## src/rtl/exec_stage_pkg.sv

```systemverilog
// exec_stage_pkg: default widths, flag register type and buffered entry type for exec_result_stage (entry gains a parity bit under EXEC_RESULT_PARITY_EN)
package exec_stage_pkg;
  localparam int WIDTH_DEF = 64;
  localparam int RD_BITS_DEF = 5;
  typedef struct packed {
    logic n;
    logic z;
    logic c;
    logic v;
  } flags_t;
  typedef struct packed {
    logic [WIDTH_DEF-1:0] result;
    logic [RD_BITS_DEF-1:0] rd;
    logic reg_write;
`ifdef EXEC_RESULT_PARITY_EN
    logic parity;
`endif
  } result_entry_t;
endpackage

```

## src/rtl/flag_calc.sv

```systemverilog
// flag_calc: combinational N/Z/C/V candidate from result (WIDTH), carry and overflow inputs; flags output
module flag_calc
  import exec_stage_pkg::*;
#(
  parameter int WIDTH = WIDTH_DEF
) (
  input  logic [WIDTH-1:0] result,
  input  logic             carry,
  input  logic             overflow,
  output flags_t           flags
);
  always_comb begin
    flags.n = result[WIDTH-1];
    flags.z = result == '0;
    flags.c = carry;
    flags.v = overflow;
  end
endmodule

```

## src/rtl/exec_result_stage.sv

```systemverilog
// exec_result_stage: 2-entry skid FIFO between ALU and writeback with NZCV flag register; ports clk, reset (sync active-low), flush, in_* valid/ready/result/carry/overflow/set_flags/rd/reg_write, out_* valid/ready/result/rd/reg_write, flag_n/z/c/v, out_parity when EXEC_RESULT_PARITY_EN is defined
module exec_result_stage
  import exec_stage_pkg::*;
#(
  parameter int WIDTH = WIDTH_DEF,
  parameter int RD_BITS = RD_BITS_DEF
) (
  input  logic               clk,
  input  logic               reset,
  input  logic               flush,
  input  logic               in_valid,
  output logic               in_ready,
  input  logic [WIDTH-1:0]   in_result,
  input  logic               in_carry,
  input  logic               in_overflow,
  input  logic               in_set_flags,
  input  logic [RD_BITS-1:0] in_rd,
  input  logic               in_reg_write,
  output logic               out_valid,
  input  logic               out_ready,
  output logic [WIDTH-1:0]   out_result,
  output logic [RD_BITS-1:0] out_rd,
  output logic               out_reg_write,
`ifdef EXEC_RESULT_PARITY_EN
  output logic               out_parity,
`endif
  output logic               flag_n,
  output logic               flag_z,
  output logic               flag_c,
  output logic               flag_v
);
  result_entry_t mem_q [2];
  result_entry_t mem_d [2];
  result_entry_t in_entry, head;
  logic [1:0] count_q, count_d;
  logic wr_q, wr_d, rd_q, rd_d, push, pop;
  flags_t flags_q, flags_d, flags_new;
  flag_calc #(.WIDTH(WIDTH)) u_flag_calc (
    .result(in_result),
    .carry(in_carry),
    .overflow(in_overflow),
    .flags(flags_new)
  );
  always_comb begin
    in_entry = '0;
    in_entry.result = WIDTH_DEF'(in_result);
    in_entry.rd = RD_BITS_DEF'(in_rd);
    in_entry.reg_write = in_reg_write;
`ifdef EXEC_RESULT_PARITY_EN
    in_entry.parity = ^in_result;
`endif
    in_ready = reset && count_q != 2'd2;
    out_valid = count_q != 2'd0;
    push = in_valid && in_ready && !flush;
    pop = out_valid && out_ready && !flush;
    head = out_valid ? mem_q[rd_q] : '0;
    mem_d[0] = push && !wr_q ? in_entry : mem_q[0];
    mem_d[1] = push && wr_q ? in_entry : mem_q[1];
    wr_d = flush ? 1'b0 : wr_q ^ push;
    rd_d = flush ? 1'b0 : rd_q ^ pop;
    count_d = flush ? 2'd0 : count_q + {1'b0, push} - {1'b0, pop};
    flags_d = push && in_set_flags ? flags_new : flags_q;
  end
  always_ff @(posedge clk) begin
    mem_q <= mem_d;
    if (!reset) begin
      count_q <= 2'd0;
      wr_q <= 1'b0;
      rd_q <= 1'b0;
      flags_q <= '0;
    end else begin
      count_q <= count_d;
      wr_q <= wr_d;
      rd_q <= rd_d;
      flags_q <= flags_d;
    end
  end
  assign out_result = WIDTH'(head.result);
  assign out_rd = RD_BITS'(head.rd);
  assign out_reg_write = head.reg_write;
`ifdef EXEC_RESULT_PARITY_EN
  assign out_parity = head.parity;
`endif
  assign flag_n = flags_q.n;
  assign flag_z = flags_q.z;
  assign flag_c = flags_q.c;
  assign flag_v = flags_q.v;
endmodule

```

## config.mk

```make
export PLATFORM = asap7
export DESIGN_NAME = exec_result_stage
export DESIGN_NICKNAME = d
export VERILOG_FILES = /design/src/rtl/exec_stage_pkg.sv /design/src/rtl/flag_calc.sv /design/src/rtl/exec_result_stage.sv
export SDC_FILE = /design/constraint.sdc
export NUM_CORES = 1
export LEC_CHECK = 0
export ABC_AREA = 1
export BUFFER_PORTS_ARGS = -buffer_cell BUFx2_ASAP7_75t_R
export CAP_MARGIN = 20
export CORE_MARGIN = 2.5
export CORE_UTILIZATION = 46
export CORNER = WC
export CTS_CLUSTER_DIAMETER = 25
export DETAILED_ROUTE_END_ITERATION = 10
export GPL_ROUTABILITY_DRIVEN = 0
export HOLD_SLACK_MARGIN = 10.0
export PLACE_DENSITY = 0.69
export SLEW_MARGIN = 20
export SYNTH_ARGS = -nofsm -noshare
export SYNTH_HDL_FRONTEND = slang
export SYNTH_HIERARCHICAL = 1
export SYNTH_MINIMUM_KEEP_SIZE = 0
export SYNTH_SLANG_ARGS = --single-unit
```

## constraint.sdc

```tcl
# times in ps, capacitances in fF
create_clock -name clk -period 430 [get_ports clk]
set_input_delay 21.5 -clock clk [delete_from_list [all_inputs] [get_ports clk]]
set_output_delay 21.5 -clock clk [all_outputs]
set_load 5 [all_outputs]
```

==> summary.txt, run 1 <==
Clocking
  • CTS tree: done
  • CTS H-tree depth: 4
  • Clock insertion delay at the later pin of the skew report: around 120 ps
  • Clk pin slew, worst setup/hold paths: between 20 and 25 ps
  • Clock buffer depth: 2
  • CTS sink count: 148
  • CTS Root Cell: BUFx4
  • Num CTS Buffers: 17

Pwr
  • Clk pwr share: between 30% and 40%
  • Comb power frac: a little under a fifth
  • Flop pwr share: 45.4%
  • Sw Ratio: roughly a quarter
  • Int Pwr: ~0.68 mW
  • Switching power: 0.220 mW
  • PwrDens: just over 6000 mW/mm^2
  • LEAKAGE: around 2400 nW
  • Worst vdd ir: roughly 2.5 mV

Die
  • Core area: about 230 sq um
  • I/O Pins: between 150 and 200
  • Die Y-Extent: between 20 and 25 um
  • DIE AREA: 409 sq um
  • Initial Util: between 40% and 50%
  • Row cnt: 55
  • Chip Width: just over 20 um

Layout
  • Fillers: 1,196
  • Antenna Cells: 0
  • Area Overhead vs Synth: 37.0%
  • Final Util: between 60% and 70%
  • Commonest non-fill, non-tap cells in the layout: BUFx2 (259), INVx1 (220), NOR2x1 (186)
  • Multi-input logic area: 48.5 sq um
  • Final-stage net count: 1,360
  • Share of cells above drive strength 1: between 40% and 50%
  • Leading cell type in the layout, fill and taps excluded: BUFx2
  • FF/Latch Area: approximately 43 sq um

Timing
  • Period utilization: 106%
  • Min Clock Period, post-route: roughly 450 ps
  • Worst Skew: roughly 8 ps
  • Measured slew at the worst slew-check pin: 137 ps
  • Unrepaired setup endpoints after global routing: true
  • Final Max Slew Viols: 0
  • Slack of the critical path: -24.4 ps
  • Final Hold Violating Endpoints: 0
  • Rel. slew slack: 57.1%
  • FMAX: approximately 2.2 GHz
  • # setup viols final: 70

Placement
  • PortBufs: between 150 and 200
  • Pre-CTS WS: between 6 and 7 ps
  • Detailed placement HPWL: 1690 um

Logic synthesis
  • Adder-Cell Fraction of Synth Area: 0%
  • Leading register cell type out of synthesis: DFFHQNx1
  • Largest family of logic cells by synthesized area: compound AO/OA/AOI/OAI gates
  • Yosys Warn Count: 33
  • Synthesized flop and latch total: between 100 and 150
  • Fraction of the mapped netlist area in simple logic gates: about a fifth
  • XOR/XNOR Fraction of Synth Area: 0%
  • Syn Nets: between 1,000 and 1,500
  • Mean Syn Cell Area: between 0.1 and 0.15 sq um
  • Async S/R FF share, synth: 0%
  • Cell taking the most area after synthesis: DFFHQNx1
  • Sequential area share after synthesis: between 40 and 50%
  • Post-synthesis cell type count: 21
  • Post-Synthesis Cells: between 900 and 1,000
  • Post-synth top area share: ~41%
  • Synth area leaders: DFFHQNx1 (41%), NOR2x1 (15%), OA21x2 (14%), AO21x1 (12%), INVx1 (9.1%)
  • Compound-Gate Fraction of Synth Area: 26.3%
  • Netlist Area Pre-Place: between 100 and 150 sq um

Route
  • DRT Pass-1 Iters: 3
  • Routed wire length: ~2600 um
  • Remaining antenna violation count: 0
  • Number of DRC markers in iteration 0: ~160
  • DR WL/cell: approximately 1.8 um
  • Drt drc: 0
  • Vias per cell: 6.03
  • Via count: around 8,500

Global route
  • Largest net degree at the start of global routing: 55
  • Global route overflow: 0
  • First-pass GRT wire length: 3900 um
  • Vias in the first global route: around 7,900
  • Gr usage total: ~7.4%

Run status
  • Status: complete, but fails checks
  • Failing checks: setup timing

Worst setup path
  • Crit Path Category: flop to output port
  • FF-to-FF setup slack: 13 ps
  • Critical path endpoint category: output port
  • Worst Setup Start Kind: flop
  • Required time worst endpoint: between 400 and 500 ps
  • CP Max Fanout: 11
  • CP Data Arrival Time: about 430 ps

Min path
  • Hold Path Class: input pin to flop

Run
  • Max cap viols: 0
flip-flops by register name (all words and copies together) (netlist names):
signal   flops
flag_v       1
count_q      2
rd_q         1
flag_z       1
flag_n       1
flag_c       1
wr_q         1
mem_q      140
cells in the mapped netlist (2+ instances only):
cell type and number:
BUFx2 37, AO21x1 144, NAND2x1 27, OA21x2 142
OAI21x1 4, AND3x1 5, BUFx12f 3, NOR2x1 186
AOI21x1 4, INVx1 221, OR3x1 5, AND2x2 2
BUFx6f 3, DFFHQNx1 148, BUFx3 14
metal layers:
layer	global-route usage, %	wire (um)
M4	3.77	299
M2	15.1	974
M6	0	0
M5	2.64	117
M7	0	0
M3	14.4	1190
power groups by stage:
stage / logic [mW] / registers (mW) / clock network [mW]
2_1_floorplan: 0.107 / 0.417 / 0
3_3_place_gp: 0.131 / 0.418 / 0
3_5_place_dp: 0.131 / 0.418 / 0
4_1_cts: 0.160 / 0.408 / 0.332
5_1_grt: 0.171 / 0.409 / 0.342
6_report: 0.162 / 0.407 / 0.328
stage by stage:
step	hold WS (ps)	setup TNS (ps)	instance area [sq um]	std cells	total power, mW
2_1_floorplan	25.4	0	106	951	0.524
3_3_place_gp	67.0	0	119	1183	0.548
3_5_place_dp	67.2	0	119	1183	0.549
4_1_cts	10.0	-1502	144	1392	0.900
5_1_grt	10.6	-2771	146	1404	0.923
6_report	14.1	-1335	146	1404	0.898
worst max-delay path: stages (launching register included):
cell	delay (ps)
DFFHQNx1	94
NAND2x2	41
BUFx12f	41
BUFx12f	32
OA21x2	32
OA21x2	33
BUFx6f	29
final cells by class:
cell class	instances	share of cell area, %
multi-input combinational	524	33.3
timing repair buffer	369	24.4
tap	110	2.20
sequential	148	29.6
clock inverter	8	0.480
clock buffer	23	3.42
inverter	222	6.69
path summary, 6_finish.rpt:
| path | start | end | cells after the start |
|---|---|---|---|
| hold / removal | in_result[62] | mem_q[68]$_DFFE_PP_ | 6 |
| setup reg to reg | count_q[0]$_SDFF_PP0_ | mem_q[101]$_DFFE_PP_ | 9 |
| hold reg to reg | mem_q[112]$_DFFE_PP_ | mem_q[112]$_DFFE_PP_ | 2 |
| setup / recovery | count_q[1]$_SDFF_PP0_ | out_result[50] | 6 |
cells by family (layout without fill, tap and decap cells):
group	Yosys count	count (layout)
AOI/OAI and AO/OA	294	294
buffers and inverters	279	622
DFF	148	148
and+or+nand+nor	230	230
repair_timing:
item | CTS | global route
endpoints found under the hold margin | 148 | 5
gates cloned | 7 | 4
setup buffers | 8 | 6
endpoints found under the setup margin | 71 | 186
resized for setup | 227 | 24
pin swaps | 3 | 2
hold buffers | 164 | 2
(Power assumes the default switching activity.)
==> run 2, diff against run 1 <==
--- a/config.mk
+++ b/config.mk
@@ -5,7 +5,7 @@
 export SDC_FILE = /design/constraint.sdc
 export NUM_CORES = 1
 export LEC_CHECK = 0
-export ABC_AREA = 1
+export ABC_AREA = 0
 export BUFFER_PORTS_ARGS = -buffer_cell BUFx2_ASAP7_75t_R
 export CAP_MARGIN = 20
 export CORE_MARGIN = 2.5
@@ -16,9 +16,9 @@
 export GPL_ROUTABILITY_DRIVEN = 0
 export HOLD_SLACK_MARGIN = 10.0
 export PLACE_DENSITY = 0.69
-export SLEW_MARGIN = 20
 export SYNTH_ARGS = -nofsm -noshare
 export SYNTH_HDL_FRONTEND = slang
 export SYNTH_HIERARCHICAL = 1
 export SYNTH_MINIMUM_KEEP_SIZE = 0
 export SYNTH_SLANG_ARGS = --single-unit
+export TNS_END_PERCENT = 20
==> run 2 against run 1 <==
Compared with the run above:
- the run still ends with setup timing unresolved
- clock power decreased by 10%
- final cell count decreased by 5.5%
- critical endpoint is now out_result[39]
- flip-flop and latch count unchanged
==> summary.txt, run 2 <==
Layout
  • Commonest non-fill, non-tap cells in the layout: BUFx2 (321), INVx1 (149), DFFHQNx1 (147)
  • FF/Latch Area: between 40 and 50 sq um
  • Antenna Cells: 0
  • Area Overhead vs Synth: 31.9%
  • Max reg flops: 140
  • Share of cells above drive strength 1: 50.0%
  • Multi-input logic area: about 46 sq um
  • Design area: approximately 140 sq um
  • Regs by FF count: mem_q x140, count_q x2
  • Largest Register: mem_q
  • Fillers: around 1,200
  • Final-stage net count: ~1,300
  • Leading cell type in the layout, fill and taps excluded: BUFx2

Die
  • I/O Pins: around 150
  • Row cnt: between 50 and 60
  • Die Y-Extent: around 20 um
  • Core area: around 230 sq um
  • Chip Width: between 20 and 25 um
  • DIE AREA: a little over 400 sq um
  • Initial Util: a little under half

Worst setup path
  • Worst-path cell chain: BUFx6f > BUFx12f > NAND2x1 > OA211x2 > BUFx6f
  • Worst R2R Start: count_q[0]$_SDFF_PP0_
  • Crit-path slowest cell: DFFHQNx3
  • Reg-to-reg endpoint: flag_c$_SDFFE_PN0P_
  • Crit Path Category: flop to output port
  • FF-to-FF path depth: 7
  • FF-to-FF setup slack: 15 ps
  • Beginning of the critical path: rd_q$_SDFF_PP0_
  • Worst Setup Start Kind: flop
  • Required time worst endpoint: 409 ps
  • CP Max Fanout: 20
  • Slowest stage delay, CP: 117 ps
  • CP most frequent cell: BUFx6f
  • CP Data Arrival Time: approximately 420 ps
  • Critical path endpoint category: output port

Logic synthesis
  • Synthesized flop and latch total: 148
  • Mean Syn Cell Area: between 0.1 and 0.15 sq um
  • Post-Synthesis Cells: around 920
  • Leading register cell type out of synthesis: DFFHQNx1
  • Netlist Area Pre-Place: around 110 sq um
  • Yosys Warn Count: 33
  • Most frequent cell after synthesis: INVx1
  • Post-synthesis cell type count: 23
  • Sequential area share after synthesis: 40.5%
  • Post-synth top area share: between 40% and 50%
  • Syn Nets: 996
  • Cell taking the most area after synthesis: DFFHQNx1
  • Synth area leaders: DFFHQNx1 (40%), OA211x2 (8.2%), BUFx2 (7.6%), OA21x2 (7.0%), AO21x1 (6.2%)
  • Synth cell count leaders: INVx1 (149), DFFHQNx1 (148), BUFx2 (111)
  • Async S/R FF share, synth: 0%

Min path
  • Hold Path Class: input pin to flop
  • WHS Endpoint: mem_q[3]$_DFFE_PP_
  • Hold Crit Start: in_rd[2]
  • Hold Crit Depth: 5

Route
  • DRT Pass-1 Iters: 4
  • Drt drc: 0
  • Number of DRC markers in iteration 0: ~190
  • Remaining antenna violation count: 0
  • DR WL/cell: roughly 2.2 um
  • Vias per cell: 6.72
  • Via count: between 8,000 and 9,000
  • Routed wire length: about 2900 um

Clocking
  • CTS tree: done
  • Clock buffer depth: 2
  • CTS H-tree depth: 4
  • CTS Root Cell: BUFx4
  • Num CTS Buffers: 17
  • Clk pin slew, worst setup/hold paths: 23 ps
  • Clock insertion delay at the later pin of the skew report: between 100 and 150 ps
  • CTS sink count: 148

Timing
  • FMAX: between 2 and 2.5 GHz
  • Slack of the critical path: -15.8 ps
  • Unrepaired setup endpoints after global routing: true
  • Worst Skew: between 7 and 8 ps
  • Measured slew at the worst slew-check pin: 185 ps
  • Rel. slew slack: 42.3%
  • # setup viols final: 70
  • Final Max Slew Viols: 0
  • Final Hold Violating Endpoints: 0
  • Period utilization: 104%
  • Min Clock Period, post-route: approximately 450 ps

Run
  • Max cap viols: 0

Global route
  • Largest net degree at the start of global routing: 74
  • Gr usage total: about 8.2%
  • First-pass GRT wire length: 4310 um
  • Vias in the first global route: slightly above 8,000
  • Global route overflow: 0

Pwr
  • Worst vdd ir: approximately 3.0 mV
  • LEAKAGE: around 2100 nW
  • PwrDens: slightly above 7000 mW/mm^2
  • Tot Pwr: ~1.0 mW

Placement
  • DP Area: ~110 sq um
  • Detailed placement HPWL: about 1800 um
  • PortBufs: between 150 and 200

Run status
  • Status: complete, but fails checks
  • Failing checks: setup timing
run 2: changes by cell type in the layout (fill, tap and decap cells not counted), moves of 12 or more:
cell / previous run / this run
BUFx2: 259 / 321
BUFx6f: 76 / 64
NOR2x1: 186 / 1
INVx1: 220 / 149
OA21x2: 142 / 73
OA211x2: 0 / 75
NAND2x1: 26 / 70
OR3x1: 5 / 72
AND3x1: 5 / 74
AO21x1: 144 / 75
run 2: critical path: cells and delay by family (launching register included):
kind / cells / cell delay (ps)
and+or+nand+nor: 1 / 22
AOI/OAI and AO/OA: 1 / 43
DFF: 1 / 117
buffers and inverters: 3 / 112
run 2: logic make-up (layout without fill, tap and decap cells):
kind of cell | count (synthesis) | in the layout | share of synthesized area, %
XOR/XNOR | 1 | 1 | 0.150
buffers and inverters | 296 | 595 | 17.0
AND/OR/NAND/NOR | 247 | 247 | 20.7
flip-flops | 148 | 148 | 40.5
AO/OA/AOI/OAI | 226 | 226 | 21.7
run 2: what timing repair did:
action,CTS,global route
setup buffers,6,0
endpoints found under the hold margin,148,12
pin swaps,2,2
hold buffers,220,11
gates resized for setup,168,59
setup endpoints to repair,71,70
cloned,4,0
run 2: metrics by stage:
stage / setup WS, ps / cells / hold slack, ps / setup TNS (ps) / utilization, %
6_report: -15.8 / 1327 / 14.9 / -754 / 62.4
5_1_grt: -31.7 / 1327 / 11.0 / -1896 / 62.4
4_1_cts: -18.9 / 1316 / -33.2 / -1150 / 61.3
3_5_place_dp: 54.3 / 1055 / 77.7 / 0 / 49.5
3_3_place_gp: 57.9 / 1055 / 77.7 / 0 / 49.5
2_1_floorplan: 83.8 / 918 / 49.5 / 0 / -
run 2: layout make-up:
| class | instances | share of cell area (%) |
|---|---|---|
| Multi-Input combinational cell | 474 | 32.4 |
| Tap cell | 110 | 2.28 |
| Inverter | 150 | 4.68 |
| Timing Repair Buffer | 414 | 26.3 |
| Sequential cell | 148 | 30.7 |
| Clock buffer | 22 | 3.00 |
| Clock inverter | 9 | 0.581 |
run 2: worst max-delay path by stage:
| stage | to | slack (ps) | cells after the start |
|---|---|---|---|
| 2_1_floorplan | out_result[56] | 84 | 4 |
| 3_3_place_gp | mem_q[6]$_DFFE_PP_ | 58 | 5 |
| 3_5_place_dp | mem_q[3]$_DFFE_PP_ | 54 | 5 |
| 4_1_cts | out_result[49] | -19 | 5 |
| 5_1_grt | out_rd[2] | -32 | 5 |
| 6_report | out_result[39] | -16 | 5 |
run 2: metal layers:
layer / global-route usage (%) / vias up / wire length, um
M1: - / 3537 / -
M2: 17.8 / 4648 / 1030
M3: 16.0 / 613 / 1330
M4: 3.68 / 113 / 383
M5: 2.54 / 0 / 128
M6: 0 / 0 / 0
M7: 0 / - / 0
run 2: power breakdown:
part	switching [mW]	internal (mW)
logic	0.109	0.134
registers	0.0319	0.442
clock network	0.129	0.166
